$ cat src/rtl/dram_arbiter_pkg.sv
// Shared constants and FSM encoding for the DRAM arbiter and the DRAM controller.
package dram_arbiter_pkg;

  typedef enum logic [2:0] {
    ARB,
    GNT_DW,
    GNT_DR,
    GNT_IR,
    RECOVER
  } state_t;

  localparam int BLOCK_SIZE_I_DEF   = 16;
  localparam int BLOCK_SIZE_D_DEF   = 8;
  localparam int RECOVER_CYCLES_DEF = 3;

endpackage

$ cat src/rtl/dram_arbiter.sv
// Arbitrates I_Cache fills, D_Cache fills and D_Cache write-backs onto one DRAM controller.
// state   | meaning
// ARB     | idle, choosing the next burst
// GNT_DW  | D_Cache write-back burst in progress
// GNT_DR  | D_Cache fill burst in progress
// GNT_IR  | I_Cache fill burst in progress
// RECOVER | idle gap after a burst before the next grant
module dram_arbiter
  import dram_arbiter_pkg::*;
#(
  parameter int BLOCK_SIZE_I   = BLOCK_SIZE_I_DEF,
  parameter int BLOCK_SIZE_D   = BLOCK_SIZE_D_DEF,
  parameter int RECOVER_CYCLES = RECOVER_CYCLES_DEF
) (
  input  logic        clock,
  input  logic        rst,
  input  logic        ic_rd_req,
  input  logic [31:0] ic_rd_addr,
  output logic [31:0] ic_rd_data,
  output logic        ic_rd_val,
  input  logic        dc_wr_req,
  input  logic [31:0] dc_wr_addr,
  input  logic [31:0] dc_wr_data,
  output logic        dc_wr_val,
  input  logic        dc_rd_req,
  input  logic [31:0] dc_rd_addr,
  output logic [31:0] dc_rd_data,
  output logic        dc_rd_val,
  output logic        dram_wr_req,
  output logic [31:0] dram_wr_addr,
  output logic [31:0] dram_wr_data,
  input  logic        dram_wr_val,
  output logic        idrd_req,
  output logic        dram_rd_req,
  output logic [31:0] dram_rd_addr,
  input  logic [31:0] dram_rd_data,
  input  logic        dram_rd_val
);

  localparam logic [3:0] LAST_I   = 4'(BLOCK_SIZE_I - 1);
  localparam logic [3:0] LAST_D   = 4'(BLOCK_SIZE_D - 1);
  localparam logic [7:0] REC_LOAD = 8'(RECOVER_CYCLES - 1);

  state_t      state, next_state;
  logic [3:0]  beat_cnt;
  logic [7:0]  rec_cnt;
  logic        last_i;
  logic        strobe, last_beat, d_want;

  always_ff @(posedge clock or negedge rst) begin
    if (!rst) state <= ARB;
    else      state <= next_state;
  end

  always_comb begin
    next_state = state;
    strobe     = 1'b0;
    last_beat  = 1'b0;
    d_want     = dc_wr_req | dc_rd_req;
    case (state)
      ARB: begin
        // On contention the side that did not win last time goes next.
        if (ic_rd_req && (!d_want || !last_i)) next_state = GNT_IR;
        else if (d_want)                       next_state = dc_wr_req ? GNT_DW : GNT_DR;
      end
      GNT_DW: begin
        strobe    = dram_wr_val;
        last_beat = strobe && (beat_cnt == LAST_D);
      end
      GNT_DR: begin
        strobe    = dram_rd_val;
        last_beat = strobe && (beat_cnt == LAST_D);
      end
      GNT_IR: begin
        strobe    = dram_rd_val;
        last_beat = strobe && (beat_cnt == LAST_I);
      end
      RECOVER: begin
        if (rec_cnt == 8'd0) next_state = ARB;
      end
      default: next_state = ARB;
    endcase
    if (last_beat) next_state = RECOVER;

    // Requests drop with the final strobe so the controller never starts a second burst.
    dram_wr_req = (state == GNT_DW) && !last_beat;
    dram_rd_req = ((state == GNT_DR) || (state == GNT_IR)) && !last_beat;
    ic_rd_val   = dram_rd_val && (state == GNT_IR);
    dc_rd_val   = dram_rd_val && (state == GNT_DR);
    dc_wr_val   = dram_wr_val && (state == GNT_DW);
  end

  always_ff @(posedge clock or negedge rst) begin
    if (!rst) begin
      beat_cnt <= 4'd0;
      rec_cnt  <= 8'd0;
      last_i   <= 1'b1;
      idrd_req <= 1'b0;
    end else begin
      if (next_state == ARB && state != ARB) beat_cnt <= 4'd0;
      else if (strobe)                       beat_cnt <= beat_cnt + 4'd1;

      if (last_beat)                                rec_cnt <= REC_LOAD;
      else if (state == RECOVER && rec_cnt != 8'd0) rec_cnt <= rec_cnt - 8'd1;

      if (state == ARB && next_state != ARB) begin
        last_i <= (next_state == GNT_IR);
        if (next_state == GNT_IR)      idrd_req <= 1'b1;
        else if (next_state == GNT_DR) idrd_req <= 1'b0;
      end
    end
  end

  assign dram_wr_addr = dc_wr_addr;
  assign dram_wr_data = dc_wr_data;
  assign dram_rd_addr = idrd_req ? ic_rd_addr : dc_rd_addr;
  assign ic_rd_data   = dram_rd_data;
  assign dc_rd_data   = dram_rd_data;

endmodule

$ cat config.mk
export PLATFORM = ihp-sg13g2
export DESIGN_NAME = dram_arbiter
export DESIGN_NICKNAME = d
export VERILOG_FILES = /design/src/rtl/dram_arbiter_pkg.sv /design/src/rtl/dram_arbiter.sv
export SDC_FILE = /design/constraint.sdc
export NUM_CORES = 1
export LEC_CHECK = 0
export BUFFER_PORTS_ARGS = -buffer_cell sg13g2_buf_2
export CAP_MARGIN = 20
export CORE_ASPECT_RATIO = 1.1
export CORE_UTILIZATION = 34
export DETAILED_ROUTE_END_ITERATION = 10
export PLACE_DENSITY = 0.87
export SYNTH_ARGS = -nofsm -noshare
export SYNTH_HDL_FRONTEND = slang
export SYNTH_SLANG_ARGS = --single-unit
$ cat constraint.sdc
create_clock -name clock -period 2.79 [get_ports clock]
set_input_delay 0.4185 -clock clock [delete_from_list [all_inputs] [get_ports clock]]
set_output_delay 0.4185 -clock clock [all_outputs]
set_load 0.02 [all_outputs]
* Word-level counts from Yosys, hierarchy flattened
Index checks and enable logic that the tools add are counted. W data, S select, Z words.
Word-level totals: flip-flop bits (word level) 17, output and inout bits 166, logic and storage cells 60
Operators by class: add/sub/neg operators 2, equality and inequality tests 8, multiplexer cells 15, bitwise operators 1, reduce and logical (&&, ||, !) cells 29
Operators with widths (number):
- $mux W32 | 1
- $mux W8 | 2
- $eq A3 B2 Y1 const B | 4
- $logic_and A1 B1 Y1 | 12
- $mux W3 | 4
- $pmux W3 S3 | 1
- $logic_not A8 Y1 | 1
- $mux W4 | 2
- $reduce_bool A8 Y1 | 1
- $sub A8 B1 Y8 const B | 1
- $logic_not A3 Y1 | 2
- $reduce_bool A2 Y1 | 3
- $reduce_bool A3 Y1 | 2
- $add A4 B1 Y4 const B | 1
- $eq A4 B3 Y1 const B | 1
- $eq A4 B4 Y1 const B | 1
- $eq A3 B1 Y1 const B | 1
- $eq A3 B3 Y1 const B | 1
- $logic_not A1 Y1 | 3
- $pmux W1 S3 | 1
- $reduce_or A3 Y1 | 1
- $logic_or A1 B1 Y1 | 2
- $mux W1 | 2
- $mux W2 | 1
- other kinds (4) | 4

* Logic depth before layout (Yosys ltp)
Gate-level depths: netlist of the first run.
word-level depth 10, gate-level depth with buffers 5, gate-level depth less buffers 4

* Worst setup path after synthesis of the first run
Ideal clock, no wire load.
kind input to output, from in dram_rd_val, to out dram_rd_req, arrival 1087 ps, required time 2372 ps, path slack 1284 ps, stages on the path 5, cell sequence nand3b_1 -> or2_1 -> a221oi_1 -> buf_2 -> nor2b_1
On the way: longest elaborated chain between the ends 4, elaborated cells on any way between the ends 5, classes of those cells 1 x mux; 4 x reduce/logical
RTL lines:
- start, declared | RTL line dram_arbiter.sv:37 | input logic dram_rd_val
- $logic_and A1 B1 Y1 (on tied branches) | RTL line dram_arbiter.sv:76, dram_arbiter.sv:72
- $pmux W1 S3 * | RTL line dram_arbiter.sv:60 | case (state)
- $logic_not A1 Y1 * | RTL line dram_arbiter.sv:87 | dram_rd_req = ((state == GNT_DR) || (state == GNT_IR)) && !last_beat;
- $logic_and A1 B1 Y1 * | RTL line dram_arbiter.sv:87
- end, declared | RTL line dram_arbiter.sv:34 | output logic dram_rd_req,
Mark *: on every way between the ends. The rest lies on a longest branch, timed or not.

* Final worst setup path of the first run
from reg state[2], to out dram_wr_req
On the way: longest elaborated chain between the ends 4, elaborated cells on any way between the ends 6, classes of those cells 3 x eq/ne; 1 x mux; 2 x reduce/logical
RTL lines:
- start, declared | RTL line dram_arbiter.sv:44 | state_t state, next_state;
- start signal, assigned | RTL line dram_arbiter.sv:52 | else state <= next_state;
- $eq A3 B2 Y1 or $eq A3 B1 Y1 (tied branches) | RTL line dram_arbiter.sv:60, dram_arbiter.sv:86
- $pmux W1 S3 | RTL line dram_arbiter.sv:60
- $logic_not A1 Y1 | RTL line dram_arbiter.sv:86 | dram_wr_req = (state == GNT_DW) && !last_beat;
- $logic_and A1 B1 Y1 * | RTL line dram_arbiter.sv:86
- end, declared | RTL line dram_arbiter.sv:29 | output logic dram_wr_req,
Marks and branches as above.

==> out/results.ini, run 1 <==
[layout]
layout_commonest_cell = buf_2
nets = 426
drive_above_1_share = 0.438
antennaDiodeCount = 0
final_cell_mix = buf_2 (108), mux2_1 (33), dfrbpq_1 (17)
final_area_sq_um = 3370
syn2layout_area_growth_pct = 4.50

[sta]
fin_skew_ns = 0.00314
drv_fanout = 0
min_period_over_period = 0.665
slew_viol_final = 0
setup_viol = 0
worst_slew_pin_slew_ns = 0.440
relSlewSlack = 0.825
finalHoldViolCount = 0
period_needed_ns = 1.86
rsz0062_at_grt = false
max_freq_mhz = 539
fin_tns_setup_ns = 0

[power]
p_leak_nw = 374
internal_power_w = 0.000876
p_sw_w = 0.000460
seq_power_share = 0.411
power_density_nw_per_um2 = 396
p_clk_frac = 0.097
switching_share = 0.344
p_comb_frac = 0.493
vdd_drop_max_mv = 3.38

[flow_run]
drv_cap = 0

[route]
dr_total_vias = 1694
drtIter0Drc = 129
routed_wl_mm = 10.4
ant_nets = 0
drtPass1Iterations = 4
drc = 0
vias_per_cell = 6.52
wl_per_cell_microns = 40.0

[place]
hpwl_mm = 9.09
placed_cell_area_sq_um = 3280
portBuffers = 108
gp_routability_congestion = 0.520

[worst_setup_path]
ff2ff_path_depth = 6
cp-end-kind = output pin
rr_startpoint = state[2]
critPathLaunchType = flop
arrival_ns = 1.44
required_ns = 2.37
critPathLaunch = state[2]
r2r-end = state[2]
crit_fanout = 8
ff2ff_setup_slack_ns = 1.32
worstSetupPathType = reg -> out

[global_routing]
grt_pass1_wl_mm = 13.8
antenna_found_initial = 0
grt_overflow = 0
grt_util_all_layers = 0.0737
first_global_vias = 1723
grt_max_degree = 9

[min_path]
hp-class = reg -> reg
whs_endpoint = rec_cnt[7]
min_from = rec_cnt[7]
min_path_cells = 2

[logic_synthesis]
yosys_register_bits = 17
ys_warn_count = 1
synth_top_flop_cell = dfrbpq_1
synthCells = 271
syn-num-nets = 438
syn_area_sq_um = 3220
synth_seq_area_share = 0.258
synth_top_area_frac = 0.302
synth_cell_types = 26
synth.avg_cell_area_sq_um = 11.9
synthTopCellsByArea = buf_1 (30%), dfrbpq_1 (26%), mux2_1 (19%)
yosys.area.top_type = buf_1

[clock_tree]
cts_hold_buf = 0
cts_made_buffers = 5
clk_latency_ns = 0.19
cts_tree = built
clkSinkCount = 17
cts-resized-gates = 0
htree_levels = 2
clk_transition_reported_paths_ns = 0.04
cts_setup_buffers = 0
clockBufferDepth = 2
cts_root_buf = buf_4

[floorplan]
die-area_sq_um = 17500
rows = 26
core-area_sq_um = 9060
start_util = 0.356
die_w_microns = 128
ios = 333
die_y_microns = 137
nWellTaps = 0

[status]
status = finished, final reports clean

[logic make-up (layout without fill, tap and decap cells)]
kind of cell | after synthesis | count (layout) | share of synthesized area
AOI/OAI and AO/OA | 28 | 28 | 0.0844
xor gates and xnor gates | 1 | 1 | 0.00450
buffers and inverters | 143 | 132 | 0.318
DFF | 17 | 17 | 0.258
muxes | 33 | 33 | 0.186
and+or+nand+nor | 49 | 49 | 0.149
[per-stage QoR]
step                      cells   util  setup WS (ns)  power [W]  hold slack [ns]
after CTS                   260  0.372          0.914    0.00134            0.307
after floorplan             271      -           1.28    0.00108            0.277
after global routing        260  0.372          0.752    0.00142            0.326
final                       260  0.372          0.934    0.00134            0.308
after global placement      252  0.362           1.06    0.00119            0.292
after detailed placement    252  0.362           1.03    0.00121            0.294
[worst max-delay path, stage by stage (launching register included)]
cell      delay (ns)
dfrbpq_1        0.22
buf_1           0.14
nand3b_1        0.13
or2_1           0.13
a221oi_1        0.40
nor4_1          0.11
buf_2           0.12
[registers in the layout, indices dropped and copies added, names as in the netlist]
register / flops
idrd_req: 1
state: 3
beat_cnt: 4
rec_cnt: 8
last_i: 1
[how the worst max path moves through the flow]
stage                     slack [ns]  cells after the start     endpoint
final                           0.93                      6  dram_wr_req
after global routing            0.75                      6  dram_wr_req
after CTS                       0.91                      6  dram_wr_req
after detailed placement        1.03                      6  dram_wr_req
after global placement          1.06                      6  dram_wr_req
after floorplan                 1.28                      5  dram_rd_req
[cell type report]
class	count	area [sq um]
Fill cell	592	5690
Timing Repair Buffer	116	1040
Inverter	8	43.5
Sequential cell	17	833
Clock inverter	3	16.3
Multi-Input combinational cell	111	1370
Clock buffer	5	72.6
[power groups by stage]
| stage | Combinational [W] | Clock (W) | Sequential [W] |
|---|---|---|---|
| final | 0.000658 | 0.000129 | 0.000548 |
| after global routing | 0.000711 | 0.000145 | 0.000561 |
| after CTS | 0.000662 | 0.000133 | 0.000547 |
| after detailed placement | 0.000659 | 0 | 0.000551 |
| after global placement | 0.000645 | 0 | 0.000546 |
| after floorplan | 0.000545 | 0 | 0.000532 |
[layer usage]
layer   wire length, microns  vias to the layer above  track usage
Metal1                     -                      763            -
Metal2                  4600                      817        0.152
Metal3                  5050                       78        0.122
Metal4                   679                       36       0.0251
Metal5                    70                        -            0
[Yosys cell counts (2+ instances only)]
cell type / instances
a21o_1: 3
a21oi_1: 13
and2_1: 3
buf_1: 134
dfrbpq_1: 17
inv_1: 8
mux2_1: 33
nand2_1: 6
nand2b_1: 4
nand3_1: 5
nand3b_1: 3
nand4_1: 2
nor2_1: 5
nor2b_1: 3
nor3_1: 6
o21ai_1: 10
or2_1: 2
or3_1: 5
or4_1: 2
No activity file was read; power rests on OpenSTA's default activity.
==> run 2: changes to the inputs <==
- CORE_UTILIZATION: 34 -> 28
- PLACE_DENSITY: 0.87 -> 0.76
- clock period: 2.79 -> 1.5 ns (I/O delays scaled with it)
==> out/results.ini, run 2 (same netlist as run 1, synthesis figures left out) <==
[clock_tree]
cts_made_buffers = 5  ; unchanged
clk_transition_reported_paths_ns = 0.04  ; about the same
htree_levels = 2  ; unchanged
clockBufferDepth = 2  ; unchanged
clk_latency_ns = 0.18  ; about the same
clkSinkCount = 17  ; unchanged
cts_tree = built
cts_root_buf = buf_4
cts_hold_buf = 0  ; unchanged

[layout]
drive_above_1_share = 0.447  ; +0.00810
max_flop_register = rec_cnt
layout_commonest_cell = buf_2
final_cell_mix = buf_2 (110), mux2_1 (33), dfrbpq_1 (17)
reg_top3 = rec_cnt: 8 flops, beat_cnt: 4 flops, state: 3 flops
antennaDiodeCount = 0  ; unchanged
syn2layout_area_growth_pct = 5.57
n_fill_cell = 753  ; +27%
nets = 428  ; +0.47%
multi_input_area_sq_um = 1370  ; unchanged
regArea_sq_um = 833  ; unchanged
largest_reg_flops = 8  ; unchanged
fin_cells = 262  ; +0.77%

[status]
status = finished, final reports clean

[sta]
rsz0062_at_grt = false
min_period_over_period = 0.910
finalHoldViolCount = 0  ; unchanged
fin_tns_setup_ns = 0  ; unchanged
drv_fanout = 0  ; unchanged
worst_slew_pin_slew_ns = 0.305  ; -0.135 ns
slew_viol_final = 0  ; unchanged
max_freq_mhz = 733
relSlewSlack = 0.879  ; +0.0539
fin_skew_ns = 0.00265  ; -0.000497 ns
setup_viol = 0  ; unchanged
period_needed_ns = 1.37

[floorplan]
ios = 333  ; unchanged
die_w_microns = 137  ; +7.4%
start_util = 0.289  ; -0.0669
die_y_microns = 148  ; +7.6%
nWellTaps = 0  ; unchanged
rows = 29  ; +12%
core-area_sq_um = 11200  ; +23%
die-area_sq_um = 20300  ; +16%

[power]
p_leak_nw = 503  ; +35%
power_density_nw_per_um2 = 744  ; +88%
vdd_drop_max_mv = 3.14  ; -6.9%

[place]
dp_cells = 253  ; +0.40%
gp_routability_congestion = 0.636  ; +22%
portBuffers = 108  ; unchanged
hpwl_mm = 8.36  ; -8.1%

[worst_setup_path]
cp-end-kind = output pin
critPathLaunchType = flop
arrival_ns = 1.14  ; -0.30 ns
required_ns = 1.27  ; -1.10 ns
crit_fanout = 8  ; unchanged
worstSetupPathType = reg -> out

[route]
drc = 0  ; unchanged
vias_per_cell = 6.40  ; -1.8%
dr_total_vias = 1677  ; -1.0%
wl_per_cell_microns = 36.7  ; -8.3%
drtIter0Drc = 78  ; -40%
drtPass1Iterations = 4  ; unchanged
routed_wl_mm = 9.61  ; -7.6%
ant_nets = 0  ; unchanged

[global_routing]
first_global_vias = 1668  ; -3.2%
grt_overflow = 0  ; unchanged
antenna_found_initial = 0  ; unchanged
grt_max_degree = 9  ; unchanged
grt_util_all_layers = 0.0616  ; -0.0121
grt_pass1_wl_mm = 13.6  ; -0.89%

[flow_run]
drv_cap = 0  ; unchanged

[min_path]
hp-class = in -> async

run 2: cell count changes in the layout (fill, tap and decap cells not counted), sizes merged:
cell / change
buf: +2
run 2: path summary, 6_finish.rpt:
kind                            start           to  depth (start not counted)  slack [ns]
min in group clock          ic_rd_req       last_i                          4        0.28
min reg2reg                rec_cnt[7]   rec_cnt[7]                          2        0.31
max                          state[1]  dram_wr_req                          5        0.13
max reg2reg                  state[1]   rec_cnt[7]                          6        0.27
min                               rst  beat_cnt[3]                          1        0.25
max in group asynchronous         rst   rec_cnt[5]                          2        0.96
run 2: metrics by stage:
| step | cell area [sq um] | utilization | power [W] | hold WS, ns | setup slack [ns] |
|---|---|---|---|---|---|
| after global routing | 3400 | 0.305 | 0.00269 | 0.240 | 0.0585 |
| after floorplan | 3220 | - | 0.00200 | 0.277 | 0.357 |
| after detailed placement | 3310 | 0.297 | 0.00231 | 0.297 | 0.273 |
| after CTS | 3400 | 0.304 | 0.00255 | 0.248 | 0.0788 |
| after global placement | 3310 | 0.297 | 0.00227 | 0.289 | 0.363 |
| final | 3400 | 0.305 | 0.00253 | 0.253 | 0.135 |
run 2: per-layer routing:
layer / wire (microns) / track usage / share of wire
Metal3: 4130 / 0.0909 / 0.43
Metal4: 585 / 0.0159 / 0.061
Metal2: 4900 / 0.150 / 0.51
Metal5: 1 / 0 / 0.00010
run 2: timing repair:
item,CTS,global route
setup endpoints to repair,0,1
setup buffers,0,1
hold endpoints to repair,0,0
resized for setup,0,0
run 2: power breakdown:
| group | switching (W) | total, W | internal (W) |
|---|---|---|---|
| registers | 0.000139 | 0.00103 | 0.000888 |
| logic | 0.000628 | 0.00127 | 0.000642 |
| clock network | 0.000107 | 0.000236 | 0.000128 |
| total | 0.000874 | 0.00253 | 0.00166 |
run 2: area by class of cell:
| class | instances | share of cell area |
|---|---|---|
| Clock buffer | 5 | 0.0213 |
| Clock inverter | 3 | 0.00480 |
| Inverter | 8 | 0.0128 |
| Multi-Input combinational cell | 111 | 0.401 |
| Sequential cell | 17 | 0.245 |
| Timing Repair Buffer | 118 | 0.315 |
run 2: worst max-delay path, cell delays in order, from the launching register on:
cell and delay, ns:
dfrbpq_1 0.26, nand3b_1 0.14, or2_1 0.14, a221oi_1 0.22, nor4_1 0.09, buf_2 0.11
